`src/rtl/tone_detect.sv`:
```
`timescale 1ns/1ps
`default_nettype none
// ============================================================================
//  Module   : tone_detect
//  Purpose  : Measures the rising-edge-to-rising-edge period of an
//             asynchronous square-wave input, classifies each period as the
//             low or high siren tone (or unknown), confirms a tone after two
//             consecutive periods of the same class, and counts confirmed
//             low<->high alternations.
//  Ports    : CLK100MHZ    - sole clock, rising edge
//             ck_rst       - asynchronous active-low reset
//             audio_in     - asynchronous square-wave input
//             period       - last measured period in clock cycles
//             period_valid - one-cycle strobe, period updated this cycle
//             tone         - 00 none, 01 low, 10 high, 11 unknown
//             siren_count  - confirmed low<->high changes, saturating
//  Options  : TONE_DETECT_GLITCH_FILTER_EN - when defined, the synchronized
//             level only changes after 3 consecutive equal samples
//             (edge latency 5 cycles instead of 3).
//  Revision : 1.0 - initial release
// ============================================================================
module tone_detect #(
  parameter int CLK_HZ     = 100000000,
  parameter int TONE_LO_HZ = 440,
  parameter int TONE_HI_HZ = 880,
  parameter int TOL_CYC    = 2000,
  parameter int CNT_W      = 20
) (
  input  logic             CLK100MHZ,
  input  logic             ck_rst,
  input  logic             audio_in,
  output logic [CNT_W-1:0] period,
  output logic             period_valid,
  output logic [1:0]       tone,
  output logic [7:0]       siren_count
);

  localparam int PERIOD_LO = CLK_HZ / TONE_LO_HZ;
  localparam int PERIOD_HI = CLK_HZ / TONE_HI_HZ;

  localparam logic [CNT_W-1:0] TIMEOUT  = CNT_W'(2 * PERIOD_LO);
  localparam logic [CNT_W-1:0] CNT_ONE  = CNT_W'(1);
  localparam logic [CNT_W:0]   PER_LO_X = (CNT_W+1)'(PERIOD_LO);
  localparam logic [CNT_W:0]   PER_HI_X = (CNT_W+1)'(PERIOD_HI);
  localparam logic [CNT_W:0]   TOL_X    = (CNT_W+1)'(TOL_CYC);

  localparam logic [1:0] TONE_NONE = 2'b00;
  localparam logic [1:0] TONE_LOW  = 2'b01;
  localparam logic [1:0] TONE_HIGH = 2'b10;
  localparam logic [1:0] TONE_UNK  = 2'b11;

  typedef enum logic [1:0] {
    IDLE  = 2'd0,
    ARMED = 2'd1,
    TRACK = 2'd2
  } state_t;

  // --------------------------------------------------------------------------
  // Input conditioning: two-flop synchronizer, one conditioning stage
  // (plain delay, or the 3-sample glitch filter), then the previous-level flop.
  // The conditioning stage sets the edge-to-strobe latency.
  // --------------------------------------------------------------------------
  logic sync1;
  logic sync2;
  logic level;
  logic level_prev;
  logic edge_det;

`ifdef TONE_DETECT_GLITCH_FILTER_EN
  logic hist1;
  logic hist2;

  always_ff @(posedge CLK100MHZ or negedge ck_rst) begin
    if (!ck_rst) begin
      sync1      <= 1'b0;
      sync2      <= 1'b0;
      hist1      <= 1'b0;
      hist2      <= 1'b0;
      level      <= 1'b0;
      level_prev <= 1'b0;
    end else begin
      sync1      <= audio_in;
      sync2      <= sync1;
      hist1      <= sync2;
      hist2      <= hist1;
      // Accept a new level only once three successive samples agree.
      if ((sync2 == hist1) && (hist1 == hist2)) begin
        level <= sync2;
      end
      level_prev <= level;
    end
  end
`else
  always_ff @(posedge CLK100MHZ or negedge ck_rst) begin
    if (!ck_rst) begin
      sync1      <= 1'b0;
      sync2      <= 1'b0;
      level      <= 1'b0;
      level_prev <= 1'b0;
    end else begin
      sync1      <= audio_in;
      sync2      <= sync1;
      level      <= sync2;
      level_prev <= level;
    end
  end
`endif

  assign edge_det = level & ~level_prev;

  // --------------------------------------------------------------------------
  // Period classification on the running count (used when an edge closes it).
  // Differences are taken one bit wider than the counter so they never wrap.
  // --------------------------------------------------------------------------
  logic [CNT_W-1:0] cnt;
  logic [CNT_W:0]   cnt_x;
  logic [CNT_W:0]   diff_hi;
  logic [CNT_W:0]   diff_lo;
  logic [1:0]       cls;

  always_comb begin
    cnt_x   = {1'b0, cnt};
    diff_hi = (cnt_x >= PER_HI_X) ? (cnt_x - PER_HI_X) : (PER_HI_X - cnt_x);
    diff_lo = (cnt_x >= PER_LO_X) ? (cnt_x - PER_LO_X) : (PER_LO_X - cnt_x);
    if (diff_hi <= TOL_X) begin
      cls = TONE_HIGH;
    end else if (diff_lo <= TOL_X) begin
      cls = TONE_LOW;
    end else begin
      cls = TONE_UNK;
    end
  end

  // A confirmed change counts only when it swaps directly between low and high.
  logic siren_flip;
  assign siren_flip = ((tone == TONE_LOW)  && (cls == TONE_HIGH)) ||
                      ((tone == TONE_HIGH) && (cls == TONE_LOW));

  // --------------------------------------------------------------------------
  // Measurement / confirmation state machine
  // --------------------------------------------------------------------------
  state_t     state;
  logic [1:0] cand;        // class of the previous measured period
  logic       cand_valid;  // cand holds a period from the current run

  always_ff @(posedge CLK100MHZ or negedge ck_rst) begin
    if (!ck_rst) begin
      state        <= IDLE;
      cnt          <= '0;
      period       <= '0;
      period_valid <= 1'b0;
      tone         <= TONE_NONE;
      siren_count  <= 8'd0;
      cand         <= TONE_NONE;
      cand_valid   <= 1'b0;
    end else begin
      period_valid <= 1'b0;
      case (state)
        IDLE: begin
          if (edge_det) begin
            state <= ARMED;
            cnt   <= CNT_ONE;
          end else begin
            cnt   <= '0;
          end
        end

        ARMED, TRACK: begin
          if (cnt == TIMEOUT) begin
            // Timeout wins over a coincident edge; that edge only re-arms.
            tone       <= TONE_NONE;
            cand_valid <= 1'b0;
            if (edge_det) begin
              state <= ARMED;
              cnt   <= CNT_ONE;
            end else begin
              state <= IDLE;
              cnt   <= '0;
            end
          end else if (edge_det) begin
            period       <= cnt;
            period_valid <= 1'b1;
            cnt          <= CNT_ONE;
            state        <= TRACK;
            cand         <= cls;
            cand_valid   <= 1'b1;
            if (cand_valid && (cand == cls) && (tone != cls)) begin
              tone <= cls;
              if (siren_flip && (siren_count != 8'hFF)) begin
                siren_count <= siren_count + 8'd1;
              end
            end
          end else begin
            cnt <= cnt + CNT_ONE;
          end
        end

        default: begin
          state <= IDLE;
          cnt   <= '0;
        end
      endcase
    end
  end

endmodule
`default_nettype wire

```
`config.mk`:
```
export PLATFORM = ihp-sg13g2
export DESIGN_NAME = tone_detect
export DESIGN_NICKNAME = d
export VERILOG_FILES = /design/src/rtl/tone_detect.sv
export SDC_FILE = /design/constraint.sdc
export NUM_CORES = 1
export LEC_CHECK = 0
export BUFFER_PORTS_ARGS = -buffer_cell sg13g2_buf_2
export CAP_MARGIN = 15
export CORE_MARGIN = 25
export CORE_UTILIZATION = 50
export DETAILED_ROUTE_END_ITERATION = 6
export PLACE_DENSITY_LB_ADDON = 0.2
export SLEW_MARGIN = 20
export SYNTH_ARGS = -nofsm -noshare
export SYNTH_HDL_FRONTEND = slang
export SYNTH_SLANG_ARGS = --single-unit
```
`constraint.sdc`:
```
create_clock -name CLK100MHZ -period 1.8 [get_ports CLK100MHZ]
set_clock_uncertainty 0.05 [all_clocks]
set_input_delay 0.36 -clock CLK100MHZ [delete_from_list [all_inputs] [get_ports CLK100MHZ]]
set_output_delay 0.36 -clock CLK100MHZ [all_outputs]
set_load 0.1 [all_outputs]
```
# Word level (Yosys, flattened, before mapping)
# Index checks and enable logic that the tools add are counted.
[totals]
mem_bits_rw = 0
input_bits = 3
out_inout_bits = 31
latch_bits = 0
n_memories = 0
romBits = 0
wordCells = 73
reg_bits = 60
[op_classes]
bitwise_logic = 3
div_mod_pow = 0
n_mul = 0
n_eq_ne = 12
n_mux = 21
reduce_logical = 15
n_lt_le_gt_ge = 4
add_sub_neg = 6
shifts = 0
[ops]
columns = ["cell", "n"]
rows = [
  ["21-bit by 11-bit <= comparator with 1-bit output, second input constant", 2],
  ["21-bit two-way mux", 2],
  ["20-bit two-way mux", 2],
  ["20-bit one-hot mux with 2 select lines", 1],
  ["17-bit by 20-bit subtractor with 21-bit output, first input constant", 1],
  ["18-bit by 20-bit subtractor with 21-bit output, first input constant", 1],
  ["20-bit by 17-bit subtractor with 21-bit output, second input constant", 1],
  ["20-bit by 18-bit subtractor with 21-bit output, second input constant", 1],
  ["20-bit by 1-bit adder with 20-bit output, second input constant", 1],
  ["20-bit by 19-bit equality test with 1-bit output, second input constant", 1],
  ["20-bit by 17-bit >= comparator with 1-bit output, second input constant", 1],
  ["20-bit by 18-bit >= comparator with 1-bit output, second input constant", 1],
  ["2-bit two-way mux", 8],
  ["8-bit by 1-bit adder with 8-bit output, second input constant", 1],
  ["8-bit != test, second input constant", 1],
  ["1-bit two-way mux", 7],
  ["2-bit by 1-bit equality test with 1-bit output, second input constant", 3],
  ["2-bit equality test, second input constant", 3],
  ["3-bit AND reduction", 2],
  ["1-bit logical AND", 5],
  ["5-bit AND reduction", 1],
  ["2-bit one-hot mux with 2 select lines", 1],
  ["2-bit AND reduction", 2],
  ["2-bit nonzero test", 2],
  ["9 further kinds", 10],
]

# Logic depth before layout (Yosys ltp)
# Gate-level depths: netlist of run 1.
[logic_depth]
depth_word = 11
ltp_mapped = 13
depth_no_buf = 9

# Least setup slack after synthesis of run 1
# No wires, ideal clock.
[synth_timing]
path_type = "reg2reg"
start = "register cnt[8]"
end = "register siren_count[5]"
path_stages_with_launch = 13
period_less_slack_ns = 1.802
arrival_time_ns = 1.616
t_required_ns = 1.613
slack_ns = -0.002
setup_ns = 0.137
path_buffers = 3
path_cell_list = "dfrbpq_1 buf_8 nand4_1 a221oi_1 mux2_1 nand3_1 a221oi_1 buf_2 a21o_1 nand4_1 buf_4 nor4_2 xor2_1"
[synth_via]
elab_chain_len = 10
elab_cells_between_ends = 25
cone_classes = "add/sub: 4; order compare: 4; eq/ne: 5; mux: 4; bitwise: 1; reduce/logical: 7"
[synth_rtl]
columns = ["element", "line_no", "rtl"]
rows = [
  ["start, declared", "115", "logic [CNT_W-1:0] cnt;"],
  ["start signal, assigned", "194", "cnt <= cnt + CNT_ONE;"],
  ["18-bit by 20-bit subtractor with 21-bit output, or another cell as far along", "124", "diff_lo = (cnt_x >= PER_LO_X) ? (cnt_x - PER_LO_X) : (PER_LO_X - cnt_x);"],
  ["21-bit two-way mux", "124", ""],
  ["21-bit by 11-bit <= comparator with 1-bit output", "127", "end else if (diff_lo <= TOL_X) begin"],
  ["2-bit two-way mux", "127", ""],
  ["2-bit two-way mux", "125", "if (diff_hi <= TOL_X) begin"],
  ["2-bit equality test / 2-bit by 1-bit equality test with 1-bit output (equally long branches)", "136, 137", ""],
  ["1-bit logical AND (on tied branches)", "136, 137", ""],
  ["1-bit logical OR", "136", "assign siren_flip = ((tone == TONE_LOW) && (cls == TONE_HIGH)) ||"],
  ["1-bit logical AND", "189", "if (siren_flip && (siren_count != 8'hFF)) begin"],
  ["5-bit AND reduction (no source line) *", "n/a", ""],
  ["end signal, assigned", "190", "siren_count <= siren_count + 8'd1;"],
  ["end, declared", "35", "output logic [7:0] siren_count"],
]
# Every way passes the cells marked *; elsewhere a longest branch is shown, timed or not.
# A chain may end at the register's enable or synchronous reset.

# Worst setup path after layout of run 1
[layout_timing]
start = "register cnt[11]"
end = "register siren_count[1]"
# Same word-level chain as after synthesis.

==> flow_summary.ini, run 1 <==
[run_status]
status = finished with violations
violations = max-fanout violations, negative setup slack

[setup_path]
reg2reg_from = cnt[11]
cp-start-kind = register
reg2reg_slack_ns = -0.03
r2r_cells = 12
arrival_ns = 1.99
crit_required_ns = 1.96
end_kind = register
rr_endpoint = siren_count[1]
endpoint = siren_count[1]
worstSetupStartpoint = cnt[11]
worstSetupPathType = register to register
critPathMaxFanout = 7

[placement]
gp_congestion = 0.519
dpl.hpwl_um = 7910
place_area_mm2 = 0.00633
placedCellCount = 411
portBuffers = 33

[power_and_ir_drop]
peakVddDrop_v = 0.00606
power.density_mw_per_mm2 = 546
p_total_uw = 3750
p_leak_uw = 0.310

[logic_synthesis]
synth_seq_area_share_pct = 51.0
synthCells = 343
synthesis.area_mm2 = 0.00577
syn-num-nets = 346
synth_area_per_cell_um2 = 16.8
ys.flop_type = dfrbpq_1
ys_warn_count = 1
ys_types = 31
ys_ff_latch = 60

[route]
drt_iter0_markers = 130
viasPerCell = 6.04
ant_nets = 0
vias = 2656
drt_wl_total_um = 10400
wl_per_cell_um = 23.7
first_pass_iters = 4
drcViolationCount = 0

[clocking]
clock-sinks = 60
clock_latency_ns = 0.33
cts_max_level = 4
root_buffer = buf_4
cts_buffer_depth = 2
holdBufCountCts = 0
cts_made_buffers = 17
cts_tree = done
clk_pin_slew_worst_paths_ns = 0.03

[timing]
maxSlewViolCount = 0
timing.fmax_mhz = 545
final.min_clock_period_ns = 1.83
hold_viol_final = 0
fanout_violations = 1
setup_viol = 4
maxSlewHeadroom_pct = 87.3
rsz0062_at_grt = yes
fin_ws_ns = -0.0341
setup_tns_ns = -0.104
finalCritPeriodShare_pct = 102
worst_pin_slew_ns = 0.317

[layout]
mostFrequentLayoutCell = dfrbpq_1
layout_common_cells = dfrbpq_1, buf_1, buf_2
fill_cells = 609
drive_gt1_share_pct = 16.4
nNetsFinal = 441
fin_cells = 440
diodes = 0
syn_to_final_growth_pct = 19.0
postLayoutCoreUtil_pct = 60.8
final_cell_area_mm2 = 0.00686

[global_routing]
grt_pass1_vias = 2733
grt_overflow = 0
grt_pass1_wl_um = 17100
grt_max_degree = 17
antenna_found_initial = 0
track_usage_pct = 6.19

[floorplan]
core_mm2 = 0.0113
die_h_um = 157
initial_core_util_pct = 51.1
taps = 0
die-area_mm2 = 0.0248
rows = 28
dieWidth_um = 157
pin_count = 34

[hold_path]
hold_path.class = input pin to register

[run]
cap_viol_max_count = 0
## repair_timing
| item | CTS | global route |
|---|---|---|
| gates resized for setup | 2 | 12 |
| setup buffers | 6 | 3 |
| setup endpoints to repair | 10 | 39 |
| pin swaps | 3 | 3 |
| endpoints found under the hold margin | 0 | 0 |
## routing by layer
layer | global-route usage [%] | up-vias | wire (um)
Metal2 | 15.7 | 1173 | 5400
Metal3 | 9.67 | 75 | 4570
Metal5 | 0 | - | 0
Metal1 | - | 1408 | -
Metal4 | 0.0565 | 0 | 443
## final cells by class
type                       count  area, um^2  area share (%)
multi-input combinational    244        2560            37.3
timing repair buffer          95         842            12.3
inverter                      20         109            1.59
sequential                    60        2940            42.9
clock buffer                  17         392            5.71
clock inverter                 4        21.8           0.317
## state kept, by name (all words and copies together) (netlist names)
signal and cells:
period_valid 1, tone 2, sync2 1, cand 2
sync1 1, level_prev 1, level 1, state 2
siren_count 8, cnt 20, period 20, cand_valid 1
## cell families (layout without fill, tap and decap cells)
group           after synthesis  in the layout  share of synthesized area [%]
compound gates               46             46                           8.53
xor+xnor                     31             31                           7.80
buf+inv                      39            136                           5.03
flops                        60             60                           51.0
mux                          14             14                           4.41
simple gates                153            153                           23.3
## worst min path at each step
stage,startpoint,to,slack [ns],cells past startpoint
2_1_floorplan,sync2,level,0.13,0
3_3_place_gp,sync2,level,0.14,0
3_5_place_dp,sync2,level,0.13,0
4_1_cts,audio_in,sync1,0.05,1
5_1_grt,audio_in,sync1,0.02,1
6_report,audio_in,sync1,0.07,1
## worst max-delay path: stages, from the launching register on
cell,delay (ns)
dfrbpq_1,0.24
buf_1,0.16
nand2b_1,0.12
nor3_1,0.16
a221oi_1,0.11
a221oi_1,0.20
o21ai_1,0.14
nand2b_1,0.06
nand4_1,0.11
buf_4,0.12
buf_1,0.07
nor2_2,0.07
xnor2_1,0.10
## cell usage after synthesis (2+ instances only)
cell,count,area share [%]
dfrbpq_1,60,51
nor2_1,41,5.2
nand2_1,38,4.8
o21ai_1,23,3.6
inv_1,20,1.9
xnor2_1,20,5.0
nand3_1,15,2.4
buf_1,14,1.8
mux2_1,14,4.4
xor2_1,11,2.8
a221oi_1,10,2.5
nor3_1,9,1.4
nand2b_1,8,1.3
nand4_1,8,1.5
a21oi_1,7,1.1
nor4_1,6,1.1
or2_1,6,0.94
a21o_1,5,1.1
and2_1,4,0.63
nor2b_1,4,0.63
or3_1,4,0.88
nand3b_1,3,0.66
and3_1,2,0.44
buf_2,2,0.31
buf_8,2,0.82
nor3_2,2,0.57
## per-stage QoR
step	hold slack, ns	setup slack (ns)
after detailed placement	0.134	-0.0602
after floorplan	0.134	0.0110
after global placement	0.136	-0.0175
after CTS	0.0529	-0.0403
after global routing	0.0191	-0.173
final	0.0653	-0.0341
## power breakdown
part | internal [uW] | switching [uW]
combinational | 243 | 429
sequential | 1950 | 72.5
clock | 675 | 378
total | 2870 | 879
Power figures use the tool's default switching activity.
==> inputs of run 2 (changes only) <==
--- a/config.mk
+++ b/config.mk
@@ -5,10 +5,13 @@
 export SDC_FILE = /design/constraint.sdc
 export NUM_CORES = 1
 export LEC_CHECK = 0
+export ABC_CLOCK_PERIOD_IN_PS = 1800
 export BUFFER_PORTS_ARGS = -buffer_cell sg13g2_buf_2
 export CAP_MARGIN = 15
+export CELL_PAD_IN_SITES_DETAIL_PLACEMENT = 0
+export CELL_PAD_IN_SITES_GLOBAL_PLACEMENT = 1
 export CORE_MARGIN = 25
-export CORE_UTILIZATION = 50
+export CORE_UTILIZATION = 43
 export DETAILED_ROUTE_END_ITERATION = 6
 export PLACE_DENSITY_LB_ADDON = 0.2
 export SLEW_MARGIN = 20
==> run 2 against run 1 <==
Effect of this change: the flow still finishes with violations (max-fanout violations, negative setup slack); worst hold slack got worse by 0.00083 ns; worst setup slack got worse by 0.046 ns; maximum frequency fell by 2.5%; wire length rose by 3.3%; via count barely moved; design area rose by 0.40%; total power barely moved; core utilization fell by 8.1 points; sequential power barely moved; first-iteration DRC count fell by 6.9%; clock power barely moved; cell count rose by 1.8%; critical path type unchanged; largest cell class unchanged.
==> flow_summary.ini, run 2 (synthesized netlist as in run 1, its figures left out) <==
[run_status]
status = finished with violations
violations = max-fanout violations, negative setup slack

[setup_path]
critPathMaxFanout = 4
reg2reg_from = cnt[9]
crit_required_ns = 1.97
cp-start-kind = register
r2r_cells = 11
worstSetupStartpoint = cnt[9]
endpoint = tone[1]
reg2reg_slack_ns = -0.08
arrival_ns = 2.05
rr_endpoint = tone[1]
worstSetupPathType = register to register
end_kind = register

[timing]
worst_pin_slew_ns = 0.250
setup_viol = 10
final.min_clock_period_ns = 1.88
finalCritPeriodShare_pct = 104
timing.fmax_mhz = 532
fanout_violations = 1
maxSlewViolCount = 0
maxSlewHeadroom_pct = 90.0
fin_ws_ns = -0.0802
rsz0062_at_grt = yes
hold_viol_final = 0

[floorplan]
rows = 30
taps = 0
pin_count = 34
die_h_um = 166
initial_core_util_pct = 44.1
core_mm2 = 0.0131
die-area_mm2 = 0.0275
dieWidth_um = 166

[route]
highest_layer = Metal4
wl_metal4_um = 122
ant_nets = 0
drt_iter0_markers = 121
vias = 2655
wl_metal3_um = 4900
first_pass_iters = 4
drt_wl_total_um = 10800
drcViolationCount = 0
viasPerCell = 5.93
wl_metal2_um = 5740
wl_per_cell_um = 24.0

[clocking]
cts_max_level = 4
root_buffer = buf_4
clock-sinks = 60
clock_latency_ns = 0.33
holdBufCountCts = 0
cts_made_buffers = 17
cts_tree = done
cts_buffer_depth = 2
clk_pin_slew_worst_paths_ns = 0.03

[power_and_ir_drop]
power.internal_uw = 2860
power.switching_uw = 892
p_seq_share_pct = 53.9
swShare_pct = 23.8
pwr-share-clk_pct = 28.3
power.density_mw_per_mm2 = 544
p_total_uw = 3750
p_comb_share_pct = 17.8
peakVddDrop_v = 0.00604
p_leak_uw = 0.416

[run]
cap_viol_max_count = 0

[layout]
postLayoutCoreUtil_pct = 52.7
final_cell_area_mm2 = 0.00689
drive_gt1_share_pct = 16.5
layout_common_cells = dfrbpq_1, buf_1, buf_2
syn_to_final_growth_pct = 19.5
diodes = 0
reg.largest.list = cnt: 20 flops, period: 20 flops, siren_count: 8 flops
mostFrequentLayoutCell = dfrbpq_1
nNetsFinal = 449

[placement]
portBuffers = 33
place_area_mm2 = 0.00638
gp_congestion = 0.464
dpl.hpwl_um = 8210

[global_routing]
antenna_found_initial = 0
grt_pass1_vias = 2859
grt_max_degree = 17
grt_pass1_wl_um = 18000
track_usage_pct = 5.62
grt_overflow = 0

[hold_path]
hold_path.class = input pin to register
run 2: stage by stage:
step | hold slack (ns) | setup WS (ns) | TNS, ns | instances
finish | 0.0645 | -0.0802 | -0.398 | 448
global route | 0.0291 | -0.211 | -1.68 | 448
CTS | 0.0529 | -0.0820 | -0.236 | 444
detailed placement | 0.134 | -0.102 | -0.440 | 417
global placement | 0.135 | -0.00472 | -0.00763 | 417
floorplan | 0.134 | 0.0110 | 0 | 343
run 2: what timing repair did:
item,4_1_cts,5_1_grt
gates resized for setup,1,5
pin swaps,6,5
setup endpoints to repair,8,14
gates cloned,0,0
setup buffers,6,4
run 2: worst min path at each step:
stage,startpoint,to,cells past startpoint
after floorplan,sync2,level,0
after global placement,sync1,sync2,0
after detailed placement,sync1,sync2,0
after CTS,audio_in,sync1,1
after global routing,audio_in,sync1,1
final,audio_in,sync1,1
run 2: power groups by stage:
| stage | registers, uW | logic [uW] | clock network, uW |
|---|---|---|---|
| 2_1_floorplan | 2180 | 319 | 0 |
| 6_report | 2020 | 666 | 1060 |
| 3_3_place_gp | 2040 | 659 | 0 |
| 5_1_grt | 2030 | 738 | 1150 |
| 3_5_place_dp | 2040 | 669 | 0 |
| 4_1_cts | 2020 | 670 | 1080 |
run 2: per-layer routing:
layer | vias up | track usage [%]
Metal4 | 0 | 0.0479
Metal1 | 1417 | -
Metal2 | 1205 | 13.7
Metal3 | 33 | 9.25
Metal5 | - | 0
run 2: worst max-delay path, cell delays in order (launching register included):
cell	delay (ns)
dfrbpq_1	0.18
nand4_1	0.15
a221oi_1	0.25
mux2_1	0.16
nand3_1	0.08
a221oi_1	0.15
buf_2	0.13
buf_1	0.09
mux2_1	0.16
nor3_2	0.16
o21ai_1	0.09
a21o_1	0.11
run 2: final cells by class:
cell class	count	area, um^2
Clock buffer	17	392
Clock inverter	4	21.8
Fill cell	763	6170
Inverter	20	109
Multi-Input combinational cell	244	2560
Sequential cell	60	2940
Timing Repair Buffer	103	869
==> inputs of run 3 (changes only) <==
--- a/config.mk
+++ b/config.mk
@@ -14,6 +14,7 @@
 export CORE_UTILIZATION = 43
 export DETAILED_ROUTE_END_ITERATION = 6
 export PLACE_DENSITY_LB_ADDON = 0.2
+export REMOVE_ABC_BUFFERS = 1
 export SLEW_MARGIN = 20
 export SYNTH_ARGS = -nofsm -noshare
 export SYNTH_HDL_FRONTEND = slang
==> run 3 against run 2 <==
Effect of this change: the flow still finishes with violations (max-fanout violations, negative setup slack); combinational power grew 1%; via count is 1.7% higher; core utilization is 1.7 points higher; first-iteration DRC count fell by 15%; die area unchanged; maximum frequency is 1.6% higher; global-route usage is 0.053 points lower; worst hold slack got worse by 0.0025 ns; clock power is essentially flat; highest routed layer unchanged.
==> flow_summary.ini, run 3 (synthesized netlist as in run 1, its figures left out) <==
[layout]
syn_to_final_growth_pct = 23.4
fill_cells = 755
multiInputGateArea_mm2 = 0.00257
nNetsFinal = 463
seq_area_mm2 = 0.00295
drive_gt1_share_pct = 18.4
mostFrequentLayoutCell = buf_1
fin_cells = 462
reg.largest.list = cnt: 20 flops, period: 20 flops, siren_count: 8 flops
diodes = 0
layout_common_cells = buf_1, dfrbpq_1, buf_2

[clocking]
cts_max_level = 4
cts_made_buffers = 17
root_buffer = buf_4
clk_pin_slew_worst_paths_ns = 0.03
cts_buffer_depth = 2
cts_tree = done
holdBufCountCts = 0
clock-sinks = 60
clock_latency_ns = 0.34

[placement]
dpl.hpwl_um = 8280
gp_congestion = 0.482
portBuffers = 33
placedCellCount = 427

[power_and_ir_drop]
power.switching_uw = 895
pwr-share-clk_pct = 28.1
p_seq_share_pct = 54.0
swShare_pct = 23.8
p_comb_share_pct = 17.9
power.internal_uw = 2870
p_leak_uw = 0.407
peakVddDrop_v = 0.00712
power.density_mw_per_mm2 = 529
p_total_uw = 3760

[timing]
holdWs_ns = 0.0620
rsz0062_at_grt = yes
hold_viol_final = 0
maxSlewHeadroom_pct = 88.8
fanout_violations = 1
setup_viol = 7
fin_ws_ns = -0.0510
maxSlewViolCount = 0
finalCritPeriodShare_pct = 103
final.min_clock_period_ns = 1.85
worst_pin_slew_ns = 0.281
timing.fmax_mhz = 540

[setup_path]
critical_path.slowest_cell = a221oi_1
reg2reg_from = cnt[7]
rr_endpoint = siren_count[5]
crit_required_ns = 1.96
worstSetupPathType = register to register
crit_family = compound AO/OA/AOI/OAI gates
path_cells = nand4_1 -> a221oi_1 -> mux2_1 -> nand3_1 -> a221oi_1 -> buf_2 -> a21o_1 -> nand4_1 -> buf_4 -> nor4_2 -> xor2_1
end_kind = register
cpPeakStageDelay_ns = 0.22
arrival_ns = 2.01
path_buf_inv = 2
critPathMaxFanout = 7
cp-start-kind = register
r2r_cells = 11
reg2reg_slack_ns = -0.05

[global_routing]
grt_pass1_wl_um = 17600
grt_max_degree = 17
grt_pass1_vias = 2812
grt_overflow = 0
antenna_found_initial = 0
track_usage_pct = 5.57

[route]
wl_metal2_um = 5840
drt_wl_total_um = 10900
wl_metal3_um = 4920
drcViolationCount = 0
first_pass_iters = 4
drt_iter0_markers = 103
wl_per_cell_um = 23.6
ant_nets = 0
viasPerCell = 5.85
vias = 2701
wl_metal4_um = 151

[hold_path]
min_to = sync1
whs_path_depth = 1
hp-start = audio_in
hold_path.class = input pin to register

[run_status]
status = finished with violations
violations = max-fanout violations, negative setup slack

[run]
cap_viol_max_count = 0

[floorplan]
pin_count = 34
rows = 30
dieWidth_um = 166
die-area_mm2 = 0.0275
die_h_um = 166
taps = 0
core_mm2 = 0.0131
initial_core_util_pct = 44.1
==> run 3: cell types whose count changed in the layout (fill, tap and decap cells not counted), moves of 6 or more <==
cell,previous run,this run
buf_1,53,67
dfrbpq_1,60,53
dfrbpq_2,0,7
buf_8,17,24
buf_2,46,40
==> run 3: layout make-up <==
type / count / area share, %
repair buffers: 117 / 15.0
inverters: 20 / 1.53
clock inverters: 4 / 0.306
flip-flops and latches: 60 / 41.5
clock buffers: 17 / 5.51
multi-input cells: 244 / 36.2
==> run 3: per-stage QoR <==
step                      cell area (um^2)  utilization, %  setup WS (ns)   TNS, ns
after floorplan                       5580               -         -0.748     -7.98
after global placement                6440            49.3       -0.00487  -0.00792
after detailed placement              6440            49.3        -0.0491   -0.0976
after CTS                             6870            52.6        -0.0334   -0.0659
after global routing                  7110            54.5         -0.180     -1.41
final                                 7110            54.5        -0.0510    -0.179
==> run 3: per-layer routing <==
layer / global-route usage (%) / share of wire [%]
Metal5: 0 / 0
Metal4: 0 / 1.4
Metal3: 9.23 / 45
Metal2: 13.5 / 54
==> run 3: how the worst max path moves through the flow <==
stage                       start             end  slack [ns]  depth (start not counted)
after floorplan           cnt[10]  siren_count[5]       -0.75                          9
after global placement     cnt[8]  siren_count[4]      -0.005                         11
after detailed placement   cnt[8]  siren_count[5]       -0.05                         11
after CTS                  cnt[7]  siren_count[4]       -0.03                         11
after global routing       cnt[7]  siren_count[5]       -0.18                         11
final                      cnt[7]  siren_count[5]       -0.05                         11
==> run 3: repair_timing <==
action                                  4_1_cts  5_1_grt
pin swaps                                     2       12
resized for setup                             0       30
setup buffers                                 2       13
endpoints found under the setup margin        3       10
==> run 3: power groups by stage <==
stage	sequential, uW	combinational, uW	clock, uW
final	2030	675	1060
after CTS	2030	685	1090
after floorplan	2180	311	0
after detailed placement	2050	682	0
after global routing	2040	750	1150
after global placement	2040	675	0
